**config.mk**
```make
export PLATFORM = ihp-sg13g2
export DESIGN_NAME = shake_hand_arb
export DESIGN_NICKNAME = d
export VERILOG_FILES = /design/src/rtl/shake_hand_arb.sv
export SDC_FILE = /design/constraint.sdc
export NUM_CORES = 1
export LEC_CHECK = 0
export BUFFER_PORTS_ARGS = -buffer_cell sg13g2_buf_2
export CAP_MARGIN = 10
export CORE_MARGIN = 20
export CORE_UTILIZATION = 50
export CTS_BUF_LIST = sg13g2_buf_16
export CTS_CLUSTER_DIAMETER = 60
export CTS_CLUSTER_SIZE = 8
export DETAILED_ROUTE_END_ITERATION = 8
export HOLD_SLACK_MARGIN = 0.06
export MAX_ROUTING_LAYER = Metal4
export PLACE_DENSITY = 0.87
export RECOVER_POWER = 100
export SYNTH_ARGS = -nofsm -noshare
export SYNTH_HDL_FRONTEND = slang
export SYNTH_SLANG_ARGS = --single-unit
```
**constraint.sdc**
```tcl
create_clock -name clk -period 1.3 [get_ports clk]
set_input_delay 0.26 -clock clk [delete_from_list [all_inputs] [get_ports clk]]
set_output_delay 0.26 -clock clk [all_outputs]
set_load 0.05 [all_outputs]
```
**src/rtl/shake_hand_arb.sv**
```systemverilog
// shake_hand_arb: round-robin arbiter sharing one ready/ack receiver among N senders,
// with a per-transfer timeout that frees the receiver if it never acknowledges.
module shake_hand_arb #(
  parameter int N       = 4,
  parameter int DW      = 8,
  parameter int TIMEOUT = 16,
  parameter int IDW     = 2
) (
  input  logic            clk,
  input  logic            rst,
  input  logic [N-1:0]    req_ready_i,
  input  logic [N*DW-1:0] req_din_i,
  output logic [N-1:0]    req_ack_o,
  output logic            out_ready_o,
  output logic [DW-1:0]   out_din_o,
  input  logic            out_ack_i,
  output logic [IDW-1:0]  grant_id_o,
  output logic            busy_o,
  output logic            timeout_err_o
);
  localparam int CW = $clog2(TIMEOUT);
  typedef enum logic [1:0] {IDLE, SEND, RELEASE} state_t;
  state_t         state_q, state_d;
  logic [IDW-1:0] ptr_q, ptr_d, gid_q, gid_d, pick, nxt_ptr;
  logic [CW-1:0]  cnt_q, cnt_d;
  logic [DW-1:0]  din_q, din_d, din_sel;
  logic [N-1:0]   ack_q, ack_d;
  logic           rdy_q, rdy_d, busy_q, busy_d, terr_q, terr_d, hit;
  logic [IDW:0]   sum;
  logic [2*N-1:0] dbl;
  // Rotating the request vector by ptr makes the lowest set bit the round-robin winner.
  assign dbl = {req_ready_i, req_ready_i} >> ptr_q;
  always_comb begin
    hit = 1'b0;
    sum = '0;
    for (int k = N - 1; k >= 0; k--) begin
      if (dbl[k]) begin
        hit = 1'b1;
        sum = (IDW+1)'(k) + {1'b0, ptr_q};
      end
    end
    pick = (sum >= (IDW+1)'(N)) ? IDW'(sum - (IDW+1)'(N)) : IDW'(sum);
    din_sel = '0;
    for (int k = 0; k < N; k++) begin
      if (pick == IDW'(k)) din_sel = req_din_i[k*DW +: DW];
    end
  end
  assign nxt_ptr = (gid_q == IDW'(N - 1)) ? '0 : gid_q + 1'b1;
  always_comb begin
    state_d = state_q;
    ptr_d   = ptr_q;
    gid_d   = gid_q;
    cnt_d   = cnt_q;
    din_d   = din_q;
    ack_d   = ack_q;
    rdy_d   = rdy_q;
    terr_d  = 1'b0;
    case (state_q)
      IDLE: begin
        if (hit) begin
          din_d   = din_sel;
          gid_d   = pick;
          cnt_d   = '0;
          rdy_d   = 1'b1;
          state_d = SEND;
        end
      end
      SEND: begin
        if (out_ack_i) begin
          rdy_d   = 1'b0;
          ack_d   = N'(1) << gid_q;
          state_d = RELEASE;
        end else if (cnt_q == CW'(TIMEOUT - 1)) begin
          rdy_d   = 1'b0;
          terr_d  = 1'b1;
          ptr_d   = nxt_ptr;
          state_d = IDLE;
        end else begin
          cnt_d = cnt_q + 1'b1;
        end
      end
      RELEASE: begin
        if (!out_ack_i) begin
          ack_d   = '0;
          ptr_d   = nxt_ptr;
          state_d = IDLE;
        end
      end
      default: state_d = IDLE;
    endcase
    busy_d = state_d != IDLE;
  end
  always_ff @(posedge clk or posedge rst) begin
    if (rst) begin
      state_q <= IDLE;
      ptr_q   <= '0;
      gid_q   <= '0;
      cnt_q   <= '0;
      din_q   <= '0;
      ack_q   <= '0;
      rdy_q   <= 1'b0;
      busy_q  <= 1'b0;
      terr_q  <= 1'b0;
    end else begin
      state_q <= state_d;
      ptr_q   <= ptr_d;
      gid_q   <= gid_d;
      cnt_q   <= cnt_d;
      din_q   <= din_d;
      ack_q   <= ack_d;
      rdy_q   <= rdy_d;
      busy_q  <= busy_d;
      terr_q  <= terr_d;
    end
  end
  assign req_ack_o     = ack_q;
  assign out_ready_o   = rdy_q;
  assign out_din_o     = din_q;
  assign grant_id_o    = gid_q;
  assign busy_o        = busy_q;
  assign timeout_err_o = terr_q;
endmodule

```
==> results of run 1 <==
==> layout make-up <==
| cell class | instances | area [um2] |
|---|---|---|
| Fill cell | 244 | 1490 |
| Inverter | 39 | 212 |
| Multi-Input combinational cell | 101 | 1140 |
| Clock buffer | 5 | 227 |
| Clock inverter | 3 | 16.3 |
| Timing Repair Buffer | 69 | 621 |
| Sequential cell | 25 | 1230 |
==> flip-flops by register name (all words and copies together), names as in the netlist <==
signal         flops
grant_id_o         2
out_din_o          8
ptr_q              2
out_ready_o        1
busy_o             1
cnt_q              4
state_q            2
req_ack_o          4
timeout_err_o      1
==> report_power, final <==
group          switching [mW]  internal (mW)
clock network           0.226          0.567
logic                   0.844          0.557
registers               0.150           1.49
total                    1.22           2.61
==> per-layer routing <==
| layer | vias to the layer above | wire length (um) |
|---|---|---|
| Metal2 | 583 | 2800 |
| Metal5 | - | 0 |
| Metal3 | 14 | 2530 |
| Metal4 | 0 | 36 |
| Metal1 | 719 | - |
==> timing repair <==
action                                  in CTS  in global routing
gates resized for setup                      0                  1
setup buffers                                0                  1
hold buffers                                 0                  0
endpoints found under the setup margin       0                  8
==> worst register-to-register path, delay by kind of cell, from the launching register on <==
kind	cells	stage delay, ns
AOI/OAI and AO/OA	2	0.28
muxes	2	0.35
buffers and inverters	2	0.24
DFF	1	0.20
==> synthesized netlist by cell type, types with 2 or more instances <==
cell type	count
nor2_1	22
nor2b_1	2
mux2_1	10
a21oi_1	8
o21ai_1	9
nand2_1	7
nand2b_1	6
mux2_2	8
dfrbpq_1	25
buf_4	2
inv_1	39
buf_1	3
or2_1	2
xor2_1	2
a221oi_1	11
nand3_1	5
==> cells by family (layout without fill, tap and decap cells) <==
kind of cell / after synthesis / in the layout / share of synthesized area, %
and+or+nand+nor: 52 / 52 / 16.5
buffers and inverters: 45 / 116 / 11.5
AOI/OAI and AO/OA: 29 / 29 / 12.2
DFF: 25 / 25 / 45.9
muxes: 18 / 18 / 12.8
xor gates and xnor gates: 2 / 2 / 1.09
==> per-stage QoR <==
step / util, % / instances / instance area (um2) / total power [mW]
finish: 69.8 / 242 / 3440 / 3.83
global route: 69.8 / 242 / 3440 / 4.04
CTS: 70.2 / 241 / 3460 / 3.91
detailed placement: 65.3 / 233 / 3220 / 3.10
global placement: 65.3 / 233 / 3220 / 3.07
floorplan: - / 171 / 2670 / 2.71
==> final timing paths <==
| path | from | to | depth (start not counted) |
|---|---|---|---|
| max reg2reg | ptr_q[1] | out_din_o[5] | 6 |
| min in group asynchronous | rst | cnt_q[0] | 2 |
| max | ptr_q[1] | out_din_o[5] | 6 |
| min | cnt_q[3] | cnt_q[3] | 2 |
| max in group asynchronous | rst | out_din_o[1] | 3 |
| min reg2reg | cnt_q[3] | cnt_q[3] | 2 |
==> impl_metrics.json, run 1 <==
{
  "metal4_usage_pct": 0,
  "place_congestion": 0.765,
  "cellLeakagePower_nw": 117,
  "dieArea_um2": 12800,
  "end_kind": "flip-flop",
  "finalCritPeriodShare_pct": 91.9,
  "critPathMaxFanout": 8,
  "setup_tns_ns": 0,
  "drt-wirelength-per-cell_um": 22.2,
  "crit_path_cell_trace": "mux2_1 -> a221oi_1 -> buf_2 -> buf_8 -> mux2_2 -> a221oi_1",
  "arrival_ns": 1.18,
  "core_um2": 4930,
  "crit_top_cell": "a221oi_1",
  "io_pins": 56,
  "core.rowCount": 18,
  "floorplan.die.height_um": 113,
  "final_layout_size_suffix_gt1_share_pct": 24.0,
  "grt_max_degree": 9,
  "start_kind": "flip-flop",
  "fin_nets": 280,
  "cts_buffers": 5,
  "via_per_inst": 5.44,
  "avgSynthCellArea_um2": 15.6,
  "synthFlopType": "dfrbpq_1",
  "cts_tree": "done",
  "final_cell_mix": "inv_1 (42), buf_2 (39), buf_1 (27), dfrbpq_1 (24), nor2_1 (22)",
  "dp_hpwl_um": 4440,
  "drtIter0Drc": 126,
  "cts_max_path_buffers": 2,
  "first_pass_iters": 4,
  "fanout_violations": 0,
  "fin_ws_ns": 0.105,
  "nWellTaps": 0,
  "grt_pass1_wl_um": 8660,
  "ys_seq_area_share_pct": 45.9,
  "grt_pass1_vias": 1386,
  "cp.required_ns": 1.29,
  "areaGrowthSynthToFinish_pct": 28.8,
  "rsz0062_at_grt": "true",
  "clkSlewWorstSetupHoldPaths_ns": 0.02,
  "grt_overflow": 0,
  "r2r_slack_ns": 0.11,
  "fin_worst_skew_ns": 0.00198,
  "ant_nets": 0,
  "totalWireLength_um": 5370,
  "powerDensity_nw_per_um2": 1110,
  "drc_errors": 0,
  "synth-seq-cells": 25,
  "holdWs_ns": 0.290,
  "grt.metal3_usage_pct": 9.79,
  "hp-class": "reg -> reg",
  "grt.busiest_layer": "Metal2",
  "maxCapViolCount": 0,
  "synth.top_cell.area_share_pct": 45.9,
  "slew_headroom_pct": 88.1,
  "netlist_area_um2": 2670,
  "port_buffers": 55,
  "synth_area_leaders": "dfrbpq_1 (46%), inv_1 (7.9%), mux2_1 (6.8%)",
  "cts-root-buf": "buf_16",
  "worst_pin_slew_ns": 0.299,
  "synth_cells": 171,
  "syn_nets": 210,
  "hold_viol": 0,
  "crit_slowest_cell": "dfrbpq_2",
  "status": "finished, final reports clean",
  "max_freq_mhz": 837,
  "synth_warnings": 1,
  "dp_slack_ns": -0.0155,
  "peakVddDrop_uv": 7020,
  "die_w_um": 113,
  "slowest_delay_ns": 0.20,
  "start_util_pct": 54.2,
  "cp_top_family": "multiplexers",
  "clkSinkCount": 25,
  "grtUsageTotal_pct": 8.74,
  "synth_cell_type_count": 26,
  "finalMaxSlewViolations": 0,
  "insertedDiodeCount": 0,
  "via_count": 1316,
  "setup_viol": 0,
  "synth_area_leader_cell": "dfrbpq_1",
  "final_common_cell": "inv_1",
  "critPathBufInv": 2,
  "clock_latency_ns": 0.13,
  "use_metal2_pct": 16.1,
  "htreeDepth": 2,
  "antenna_found_initial": 0,
  "fin_crit_ns": 1.19,
  "crit_type": "reg -> reg"
}
Note: power is estimated with default switching activity, not from simulation.
==> run 2: changes to the inputs <==
- CORE_ASPECT_RATIO: unset -> 0.75
- CTS_BUF_LIST: sg13g2_buf_16 -> unset
==> run 2 against run 1 <==
  * Clock power down 60%
  * Combinational power increased by 4%
  * Global-route usage shrank 0.077 points
  * Die area rose by 0.47%
  * Routed wire length up 3.5%
  * Non-clock buffer count is 9 higher
  * Count of clock-buffer cells in the layout stayed put
  * Design area decreased by 2.7%
  * Register-to-register slack got worse by 0.06 ns
  * Flip-flop and latch count stayed put
  * Sequential share of layout area increased by 0.99 points
  * First-iteration DRC count down 52%
  * Critical endpoint is now out_din_o[0]
==> impl_metrics.json, run 2 (synthesis results as in run 1) <==
{
  "cts_hold_buf": 0,
  "setup_tns_ns": 0,
  "clkSinkCount": 25,
  "finalCritPeriodShare_pct": 96.2,
  "floorplan.die.height_um": 103,
  "cts_buffers": 5,
  "drc_errors": 0,
  "start_util_pct": 52.6,
  "maxCapViolCount": 0,
  "io_pins": 56,
  "place_congestion": 0.711,
  "dp_cells": 238,
  "powerDensity_nw_per_um2": 1020,
  "finalMaxSlewViolations": 0,
  "clkSlewWorstSetupHoldPaths_ns": 0.05,
  "grt_pass1_vias": 1403,
  "status": "finished, final reports clean",
  "grt_max_degree": 9,
  "ant_nets": 0,
  "drt-wirelength-per-cell_um": 22.1,
  "largest_reg_flops": 8,
  "via_count": 1351,
  "end_kind": "flip-flop",
  "cts-root-buf": "buf_4",
  "dp_hpwl_um": 4560,
  "dieArea_um2": 12800,
  "slew_headroom_pct": 88.2,
  "start_kind": "flip-flop",
  "max_freq_mhz": 800,
  "arrival_ns": 1.31,
  "final_layout_size_suffix_gt1_share_pct": 23.5,
  "hold_viol": 0,
  "fin_crit_ns": 1.25,
  "setup_viol": 0,
  "fin_nets": 289,
  "htreeDepth": 2,
  "multi_input_area_um2": 1130,
  "fin_worst_skew_ns": 0.00362,
  "drtIter0Drc": 60,
  "fill_cells": 275,
  "final-seq-area_um2": 1230,
  "nWellTaps": 0,
  "core_um2": 5080,
  "rsz0062_at_grt": "true",
  "areaGrowthSynthToFinish_pct": 25.3,
  "cts_tree": "done",
  "grtUsageTotal_pct": 8.66,
  "worst_pin_slew_ns": 0.296,
  "power_mw": 3.41,
  "first_pass_iters": 4,
  "final_cell_mix": "inv_1 (42), buf_2 (41), buf_1 (34), dfrbpq_1 (24), nor2_1 (22)",
  "port_buffers": 55,
  "core.rowCount": 16,
  "cellLeakagePower_nw": 126,
  "dp_slack_ns": -0.0611,
  "fanout_violations": 0,
  "cp.required_ns": 1.36,
  "critPathMaxFanout": 8,
  "fin_ws_ns": 0.0496,
  "die_w_um": 124,
  "fin_cells": 251,
  "final_common_cell": "inv_1",
  "cts_max_path_buffers": 2,
  "crit_type": "reg -> reg",
  "totalWireLength_um": 5560,
  "peakVddDrop_uv": 7730,
  "clock_latency_ns": 0.19,
  "antenna_found_initial": 0,
  "grt_pass1_wl_um": 8900,
  "hp-class": "in -> reg",
  "holdWs_ns": 0.226,
  "grt_overflow": 0,
  "via_per_inst": 5.38,
  "insertedDiodeCount": 0
}
-- run 2: cell count changes in the layout (fill, tap and decap cells not counted) --
cell,previous run,this run
buf_2,39,41
buf_1,27,34
nor3_1,1,2
buf_4,0,5
nor3_2,1,0
buf_16,5,0
-- run 2: layer usage --
| layer | share of wire (%) | global-route usage, % | wire (um) |
|---|---|---|---|
| Metal5 | 0 | - | 0 |
| Metal4 | 1.3 | 0 | 70 |
| Metal2 | 54 | 15.5 | 3010 |
| Metal3 | 44 | 9.98 | 2470 |
-- run 2: repair_timing --
item / 4_1_cts / 5_1_grt
setup buffers: 0 / 5
resized for setup: 0 / 3
endpoints found under the setup margin: 0 / 7
-- run 2: worst paths after layout --
| kind | start | endpoint | slack (ns) | cells past startpoint |
|---|---|---|---|---|
| worst max-delay path | ptr_q[1] | out_din_o[0] | 0.05 | 7 |
| worst min-delay path | out_ack_i | timeout_err_o | 0.23 | 2 |
| worst max register to register | ptr_q[1] | out_din_o[0] | 0.05 | 7 |
| worst min register to register | cnt_q[3] | cnt_q[3] | 0.30 | 2 |
| max in group asynchronous | rst | req_ack_o[0] | 0.66 | 3 |
| min in group asynchronous | rst | cnt_q[1] | 0.36 | 2 |
-- run 2: cell type report --
cell class,count,area share (%)
repair buffers,78,20.6
multi-input cells,101,33.8
clock buffers,5,2.17
clock inverters,3,0.488
inverters,39,6.34
flip-flops and latches,25,36.6
-- run 2: where the power goes --
| group | switching [mW] | internal, mW |
|---|---|---|
| clock network | 0.167 | 0.149 |
| logic | 0.869 | 0.586 |
| registers | 0.154 | 1.48 |
| total | 1.19 | 2.22 |
-- run 2: critical path, stage by stage, from the launching register on --
cell      delay [ns]
dfrbpq_2        0.20
mux2_1          0.16
a221oi_1        0.14
buf_2           0.16
buf_8           0.11
buf_1           0.08
mux2_1          0.16
a221oi_1        0.11
-- run 2: through the flow --
stage	util (%)	area [um2]
floorplan	-	2670
global placement	64.0	3250
detailed placement	64.0	3250
CTS	65.7	3340
global route	65.9	3350
finish	65.9	3350
